### config.mk
export PLATFORM = ihp-sg13g2
export DESIGN_NAME = input_conditioner_flat
export DESIGN_NICKNAME = d
export VERILOG_FILES = /design/src/rtl/input_conditioner_pkg.sv /design/src/rtl/input_conditioner_if.sv /design/src/rtl/input_conditioner_debounce_channel.sv /design/src/rtl/input_conditioner.sv /design/src/flat_wrapper.sv
export SDC_FILE = /design/constraint.sdc
export NUM_CORES = 1
export LEC_CHECK = 0
export BUFFER_PORTS_ARGS = -buffer_cell sg13g2_buf_2
export CORE_MARGIN = 22
export CORE_UTILIZATION = 55
export DETAILED_ROUTE_END_ITERATION = 12
export PLACE_DENSITY = 0.78
export RECOVER_POWER = 25
export SYNTH_ARGS = -nofsm -noshare
export SYNTH_HDL_FRONTEND = slang
export SYNTH_HIERARCHICAL = 1
export SYNTH_SLANG_ARGS = --single-unit
### constraint.sdc
create_clock -name clk -period 1.1 [get_ports clk]
set_input_delay 0 -clock clk [delete_from_list [all_inputs] [get_ports clk]]
set_output_delay 0 -clock clk [all_outputs]
set_load 0.005 [all_outputs]
### src/rtl/input_conditioner_pkg.sv
// Shared constants and types for the board-input conditioner.
// DE0 build defaults plus a short debounce count for simulation benches.
package input_conditioner_pkg;

  localparam int BITS_DE0            = 10;
  localparam int DEBOUNCE_CYCLES_DE0 = 250000;
  localparam int SIM_DEBOUNCE_CYCLES = 4;

  typedef struct packed {
    logic level;
    logic rise;
    logic fall;
  } chan_out_t;

  function automatic int cnt_width(input int cycles);
    return $clog2(cycles + 1);
  endfunction

endpackage

### src/rtl/input_conditioner_if.sv
// Raw board inputs and conditioned outputs of the input conditioner.
// The slave side is the conditioner itself; the master side is its environment.
interface input_conditioner_if #(parameter int BITS = 10);

  logic [BITS-1:0] raw_in;
  logic [BITS-1:0] level_out;
  logic [BITS-1:0] rise_out;
  logic [BITS-1:0] fall_out;
  logic            changed_out;

  modport master (
    output raw_in,
    input  level_out, rise_out, fall_out, changed_out
  );

  modport slave (
    input  raw_in,
    output level_out, rise_out, fall_out, changed_out
  );

endinterface

### src/rtl/input_conditioner_debounce_channel.sv
// One debounced channel: accepts a synchronized value only after it has
// differed from the stable level for DEBOUNCE_CYCLES consecutive edges.
module debounce_channel
  import input_conditioner_pkg::*;
#(
  parameter int DEBOUNCE_CYCLES = DEBOUNCE_CYCLES_DE0
) (
  input  logic      clk,
  input  logic      clr,
  input  logic      sync_in,
  output chan_out_t chan
);

  localparam int             CW   = cnt_width(DEBOUNCE_CYCLES);
  localparam logic [CW-1:0]  LAST = CW'(DEBOUNCE_CYCLES - 1);

  logic [CW-1:0] count;

  // Any return to the stable value discards the partial count.
  always_ff @(posedge clk or posedge clr) begin
    if (clr) begin
      count <= '0;
      chan  <= '0;
    end else if (sync_in == chan.level) begin
      count     <= '0;
      chan.rise <= 1'b0;
      chan.fall <= 1'b0;
    end else if (count == LAST) begin
      count      <= '0;
      chan.level <= sync_in;
      chan.rise  <= sync_in;
      chan.fall  <= ~sync_in;
    end else begin
      count     <= count + CW'(1);
      chan.rise <= 1'b0;
      chan.fall <= 1'b0;
    end
  end

endmodule

### src/rtl/input_conditioner.sv
// Two-flop synchronizer for asynchronous board inputs followed by one
// independent debounce channel per bit, with level and edge-pulse outputs.
module input_conditioner
  import input_conditioner_pkg::*;
#(
  parameter int BITS            = BITS_DE0,
  parameter int DEBOUNCE_CYCLES = DEBOUNCE_CYCLES_DE0
) (
  input logic                clk,
  input logic                clr,
  input_conditioner_if.slave bus
);

  logic [BITS-1:0] sync1;
  logic [BITS-1:0] sync2;
  chan_out_t       chan [BITS];

  // Plain register pair: nothing may sit between the two synchronizer stages.
  always_ff @(posedge clk or posedge clr) begin
    if (clr) begin
      sync1 <= '0;
      sync2 <= '0;
    end else begin
      sync1 <= bus.raw_in;
      sync2 <= sync1;
    end
  end

  for (genvar i = 0; i < BITS; i++) begin : g_chan
    debounce_channel #(
      .DEBOUNCE_CYCLES(DEBOUNCE_CYCLES)
    ) u_chan (
      .clk     (clk),
      .clr     (clr),
      .sync_in (sync2[i]),
      .chan    (chan[i])
    );

    assign bus.level_out[i] = chan[i].level;
    assign bus.rise_out[i]  = chan[i].rise;
    assign bus.fall_out[i]  = chan[i].fall;
  end

  assign bus.changed_out = |(bus.rise_out | bus.fall_out);

endmodule
### src/flat_wrapper.sv
// flat-port wrapper written by rule: the top's interface ports become plain ports
module input_conditioner_flat import input_conditioner_pkg::*;
#(
  parameter int BITS            = BITS_DE0,
  parameter int DEBOUNCE_CYCLES = DEBOUNCE_CYCLES_DE0
)
  (clk, clr, bus_raw_in, bus_level_out, bus_rise_out, bus_fall_out, bus_changed_out);
  input_conditioner_if #(.BITS(BITS)) bus_i ();
  input logic clk;
  input logic clr;
  input wire logic [$bits(bus_i.raw_in)-1:0] bus_raw_in;
  output wire logic [$bits(bus_i.level_out)-1:0] bus_level_out;
  output wire logic [$bits(bus_i.rise_out)-1:0] bus_rise_out;
  output wire logic [$bits(bus_i.fall_out)-1:0] bus_fall_out;
  output wire logic [$bits(bus_i.changed_out)-1:0] bus_changed_out;
  assign bus_i.raw_in = bus_raw_in;
  assign bus_level_out = bus_i.level_out;
  assign bus_rise_out = bus_i.rise_out;
  assign bus_fall_out = bus_i.fall_out;
  assign bus_changed_out = bus_i.changed_out;
  input_conditioner #(.BITS(BITS), .DEBOUNCE_CYCLES(DEBOUNCE_CYCLES)) u_core (.clk(clk), .clr(clr), .bus(bus_i));
endmodule
==> metrics.txt, run 1 <==
setup slack after layout=-38.2 ps; num rows=50; DRT antenna net count=0; die width=about 240 um; switching share of power=14.3%; H-tree levels=3; net switching power figure=approximately 2800 uW; Setup Crit Path Kind=flop to flop; status=complete, but fails checks; R2R depth=6; FF-to-FF setup slack=-40 ps; area growth from synthesis to layout=23.7%; unrepaired setup endpoints after global routing=yes; Combinational Power Share=under 10%; CTS tree=built; Fmax=between 800 and 900 MHz; WL/cell=around 24 um; sequential standard cell area=approximately 11000 sq um; max-slew violations=0; IO Count=43; worst setup path endpoint=u_core/g_chan[9].u_chan/count[16]; Vias=9057; leakage dissipation=0.869 uW; post-synthesis sequential area ratio=around 55%; largest family of logic cells by synthesized area=simple AND/OR/NAND/NOR gates; Int Power=16400 uW; commonest non-fill, non-tap cell in the layout=buf_1; worst r2r src=u_core/g_chan[9].u_chan/count[0]; gr ovfl total=0; max-fanout violation count=0; Seq cells post-synth=between 200 and 250; mux cell area share after synthesis=roughly 3.5%; Arr. time, crit path=1290 ps; Worst EP required=~1300 ps; DP Wirelength=about 24000 um; syn_nets=1130; Clk Latency, worst-skew pair=~290 ps; starting DRC count in detailed routing=between 400 and 500; final hold violation count=0; R2R Path End=u_core/g_chan[9].u_chan/count[16]; Die Y=roughly 240 um; Simple-Gate Fraction of Synth Area=27.3%; Worst Skew=8.07 ps; Critical path origin=u_core/g_chan[9].u_chan/count[0]; share of cells above drive strength 1=between 10% and 20%; synth top area cells=dfrbpq_1, xnor2_1, nor2_1; Peak VDD IR=between 9 and 10 mV; post-synthesis xor/xnor area fraction=roughly 9.9%; antenna violations before repair=0; fin crit period=~1100 ps; Final Cycle Share=103%; Placement Cell Area=roughly 22000 sq um; Cell Area, Synth=20500 sq um; routability cong.=around 0.48; crit path launch type=flop; Initial Utilization=around 56%; synthesized instance count=1118; Final Power=about 19000 uW; Metal2 wire length=approximately 20000 um; failing checks=negative setup slack; syn_area_per_cell=between 15 and 20 sq um; vias per cell=6.22; Layout Cells excl Fill=approximately 1500; CTS Root Cell=buf_8; Ys Warns=14; DRC violations left=0; dpl ws=-72.3 ps; total track usage=slightly below 8%; Seq pwr share=around three fifths; # fillers=approximately 1600; routed wl Metal4=around 1300 um; CTS clk-pin slew, worst paths=approximately 30 ps; crit path max fanout=4; pwr dens=758 nW/um^2; final WL=around 35000 um; Placed Cells=between 1000 and 1500; compound-gate portion of the synthesized area=less than 1%; post-synth top area cell=dfrbpq_1; CP Capture Type=flop; Ant. Diodes=0; total core area=roughly 36000 sq um; Synth cell types=21; CTS Buf Count=38; global-route wire length before repair=54100 um; Multi-input gate area=approximately 9000 sq um; Tap Count=0; Hold Crit Class=input pin to flop; pin count of the biggest net entering global routing=9; Clock power frac=approximately 38%; clock tree buffer depth=3; Die ar.=~56000 sq um; area share of the largest cell type after synthesis=55.1%; number of global-route vias before repair=approximately 9000; Final Setup Violations=10; final non-filler cell area=between 20000 and 30000 sq um; # nets final=between 1000 and 1500; slew margin rel.=~90%; most frequent cells in the layout=buf_1, dfrbpq_1, nor2_1, xnor2_1, buf_2; Worst-Margin Slew=roughly 270 ps; Max Cap Viol=0; DR WL Metal3=~14000 um; clk sink count=230; IO buf count=42; hold_sp=bus_raw_in[7]; drt pass-1 iters=4
-- critical path, stage by stage, from the launching register on --
cell,delay (ps)
dfrbpq_1,180
nand4_1,130
buf_2,130
nor4_2,190
buf_2,130
mux2_1,160
nor4_2,90
-- cells by family after synthesis --
group | count (synthesis)
and+or+nand+nor | 587
DFF | 230
xor gates and xnor gates | 140
buffers and inverters | 111
muxes | 40
AOI/OAI and AO/OA | 10
-- stage by stage --
step / TNS, ps / hold WS (ps) / util [%]
after floorplan: 0 / 32.2 / -
after global placement: -7.59 / 90.9 / 61.1
after detailed placement: -522 / 91.0 / 61.1
after CTS: -19.2 / 129 / 66.6
after global routing: -3110 / 134 / 69.6
final: -214 / 170 / 69.6
-- how the worst min path moves through the flow --
| stage | to | slack, ps | depth (start not counted) |
|---|---|---|---|
| 2_1_floorplan | u_core/sync1[0] | 30 | 0 |
| 3_3_place_gp | u_core/sync1[1] | 90 | 1 |
| 3_5_place_dp | u_core/sync1[7] | 90 | 1 |
| 4_1_cts | u_core/g_chan[5].u_chan/count[5] | 130 | 3 |
| 5_1_grt | u_core/sync1[7] | 130 | 2 |
| 6_report | u_core/sync1[7] | 170 | 2 |
-- routing by layer --
metal | global-route usage (%) | up-vias | part of all wire (%)
Metal3 | 11.8 | 236 | 40
Metal2 | 20.5 | 4118 | 56
Metal1 | - | 4701 | -
Metal4 | 0.119 | 2 | 3.7
Metal5 | 0 | - | 0.0029
-- flip-flops by register name (all words and copies together), names as in the netlist --
| name | flops |
|---|---|
| u_core/g_chan.u_chan/chan | 30 |
| u_core/g_chan.u_chan/count | 180 |
| u_core/sync1 | 10 |
| u_core/sync2 | 10 |
-- cell usage after synthesis, drive strengths merged --
cell,number
dfrbpq,230
nor2,180
xnor2,120
nor4,105
nor3,100
inv,71
nand2,50
buf,40
mux2,40
nand3,40
nand4,31
nor2b,30
and2,21
and4,20
xor2,20
a21oi,10
and3,10
-- power by group through the flow --
| stage | Combinational (uW) | Clock [uW] | Sequential (uW) |
|---|---|---|---|
| final | 443 | 7250 | 11500 |
| after CTS | 441 | 7310 | 11500 |
| after detailed placement | 416 | 0 | 11600 |
| after global routing | 493 | 7620 | 11500 |
| after floorplan | 205 | 0 | 11600 |
| after global placement | 402 | 0 | 11600 |
-- layout make-up --
class | count | area share, %
clock buffers | 41 | 6.57
clock inverters | 1 | 0.0287
inverters | 71 | 1.53
multi-input cells | 777 | 35.4
flip-flops and latches | 230 | 44.8
repair buffers | 335 | 11.8
-- what timing repair did --
item	4_1_cts	5_1_grt
pin swaps	19	91
setup endpoints to repair	51	120
hold buffers	10	0
setup buffers	9	51
resized for setup	15	141
gates cloned	0	0
hold endpoints to repair	10	0
Power figures use the tool's default switching activity.
==> run 2, diff against run 1 <==
--- a/config.mk
+++ b/config.mk
@@ -5,12 +5,13 @@
 export SDC_FILE = /design/constraint.sdc
 export NUM_CORES = 1
 export LEC_CHECK = 0
-export BUFFER_PORTS_ARGS = -buffer_cell sg13g2_buf_2
 export CORE_MARGIN = 22
-export CORE_UTILIZATION = 55
+export CORE_UTILIZATION = 56
 export DETAILED_ROUTE_END_ITERATION = 12
+export DONT_BUFFER_PORTS = 1
 export PLACE_DENSITY = 0.78
 export RECOVER_POWER = 25
+export REMOVE_ABC_BUFFERS = 1
 export SYNTH_ARGS = -nofsm -noshare
 export SYNTH_HDL_FRONTEND = slang
 export SYNTH_HIERARCHICAL = 1
==> run 2 against run 1 <==
  * Final area is 3.5% lower
  * Global-route usage decreased by 0.062 points
  * Sequential share of layout area is 1.6 points higher
  * Clock skew shrank 3.1 ps
  * Worst setup slack improved by 16 ps
  * Wire length down 3.2%
  * Combinational power is 7.0% lower
  * Critical path type unchanged
  * The flow still finishes with violations (negative setup slack)
  * Total power fell by 0.31%
  * Sequential power about the same
  * Fmax is 1.4% higher
==> metrics.txt, run 2 (same netlist as run 1, synthesis figures left out) <==
Worst Skew=a little under 5 ps; Vias=roughly 8600; Stages on worst setup path=5; # fillers=~1600; total core area=~36000 sq um; clock tree buffer depth=3; crit-path cells=nand4_1 > buf_2 > nor4_2 > mux2_1 > nor4_2; drt pass-1 iters=4; CP Capture Type=flop; CTS tree=built; worst setup path endpoint=u_core/g_chan[9].u_chan/count[16]; leakage dissipation=a little under 0.9 uW; pwr dens=roughly 780 nW/um^2; max reg flops=180; setup slack after layout=-22.3 ps; antenna violations before repair=0; number of global-route vias before repair=roughly 8700; commonest non-fill, non-tap cell in the layout=dfrbpq_1; worst r2r src=u_core/g_chan[9].u_chan/count[3]; CTS Root Cell=buf_8; die width=235 um; Tap Count=0; WL/cell=24.5 um; DRT antenna net count=0; final core occ=about two thirds; DP Wirelength=roughly 23000 um; total track usage=under 10%; Hold Crit Class=input pin to async pin; WP buf/inv=1; Placed Cells=approximately 1300; Final Cycle Share=102%; Worst EP required=around 1300 ps; gr ovfl total=0; IO buf count=0; H-tree levels=3; area growth from synthesis to layout=19.4%; num rows=50; max-slew violations=0; Top delay family on crit path=simple AND/OR/NAND/NOR gates; Arr. time, crit path=1270 ps; Biggest register=u_core/g_chan.u_chan/count; share of cells above drive strength 1=about 16%; Max Cap Viol=0; max-fanout violation count=0; pin count of the biggest net entering global routing=9; DRC violations left=0; global-route wire length before repair=52900 um; Die ar.=55300 sq um; sequential standard cell area=~11000 sq um; R2R Path End=u_core/g_chan[9].u_chan/count[16]; CTS clk-pin slew, worst paths=20 ps; routability cong.=0.486; Clk Latency, worst-skew pair=~290 ps; # nets final=roughly 1400; Slowest Stage Delay on Critical Path=approximately 220 ps; Setup Crit Path Kind=flop to flop; clk sink count=230; final non-filler cell area=roughly 24000 sq um; Critical path origin=u_core/g_chan[9].u_chan/count[3]; final hold violation count=0; Ant. Diodes=0; most frequent cells in the layout=dfrbpq_1, buf_1, nor2_1, xnor2_1, nor3_1; Final Setup Violations=5; slowest stage cell, crit path=mux2_1; Peak VDD IR=about 12 mV; Largest regs=u_core/g_chan.u_chan/count x180, u_core/g_chan.u_chan/chan x30; Worst path most repeated cell=nor4_2; CTS Buf Count=38; starting DRC count in detailed routing=between 400 and 500; failing checks=negative setup slack; Layout Cells excl Fill=roughly 1400; Fmax=~900 MHz; status=complete, but fails checks; crit path max fanout=3; Multi-input gate area=roughly 9000 sq um; Initial Utilization=56.7%; fin crit period=1120 ps; vias per cell=about 6.3; FF-to-FF setup slack=-20 ps; IO Count=43; crit path launch type=flop; Die Y=235 um; Worst-Margin Slew=361 ps; slew margin rel.=85.6%; R2R depth=5; final WL=between 30000 and 40000 um; unrepaired setup endpoints after global routing=yes; Placement Cell Area=21600 sq um
==> run 2: worst register-to-register path: stages (launching register included) <==
cell and delay [ps]:
dfrbpq_1 180, nand4_1 170, buf_2 130, nor4_2 190, mux2_1 220, nor4_2 90
==> run 2: timing repair <==
action / in CTS / in global routing
hold endpoints to repair: 45 / 0
setup buffers: 8 / 31
hold buffers: 12 / 0
setup endpoints to repair: 46 / 112
gates resized for setup: 13 / 117
pin swaps: 22 / 82
cloned: 0 / 0
==> run 2: power breakdown <==
part	total [uW]	switching, uW	internal, uW
Combinational	412	272	139
Sequential	11500	40.5	11400
Clock	7220	2400	4820
Total	19100	2710	16400
==> run 2: area by class of cell <==
class / count / area share, %
inverters: 71 / 1.58
flip-flops and latches: 230 / 46.3
repair buffers: 251 / 8.77
multi-input cells: 777 / 36.5
clock buffers: 41 / 6.81
clock inverters: 1 / 0.0297
==> run 2: how the worst min path moves through the flow <==
| stage | slack (ps) | depth (start not counted) | to |
|---|---|---|---|
| final | 10 | 1 | u_core/g_chan[0].u_chan/count[0] |
| after global routing | 20 | 1 | u_core/g_chan[0].u_chan/count[2] |
| after CTS | 4 | 1 | u_core/g_chan[0].u_chan/count[3] |
| after detailed placement | 30 | 0 | u_core/sync1[8] |
| after global placement | 30 | 0 | u_core/sync1[8] |
| after floorplan | 30 | 0 | u_core/sync1[0] |
==> run 2: routing by layer <==
metal   vias up  routed length [um]  track usage, %
Metal5        -                   0               0
Metal4        0                 776           0.104
Metal3      150               13700            11.7
Metal2     3950               19100            20.4
Metal1     4542                   -               -
==> run 2: stage by stage <==
step	setup TNS (ps)	setup slack (ps)	hold WS [ps]	total power (uW)
6_report	-63.8	-22.3	11.8	19100
5_1_grt	-1780	-98.7	16.5	19600
4_1_cts	-5.98	-5.98	4.50	19200
3_5_place_dp	-518	-73.3	32.4	11900
3_3_place_gp	-10.9	-10.9	32.4	11900
2_1_floorplan	-18600	-260	32.2	11800
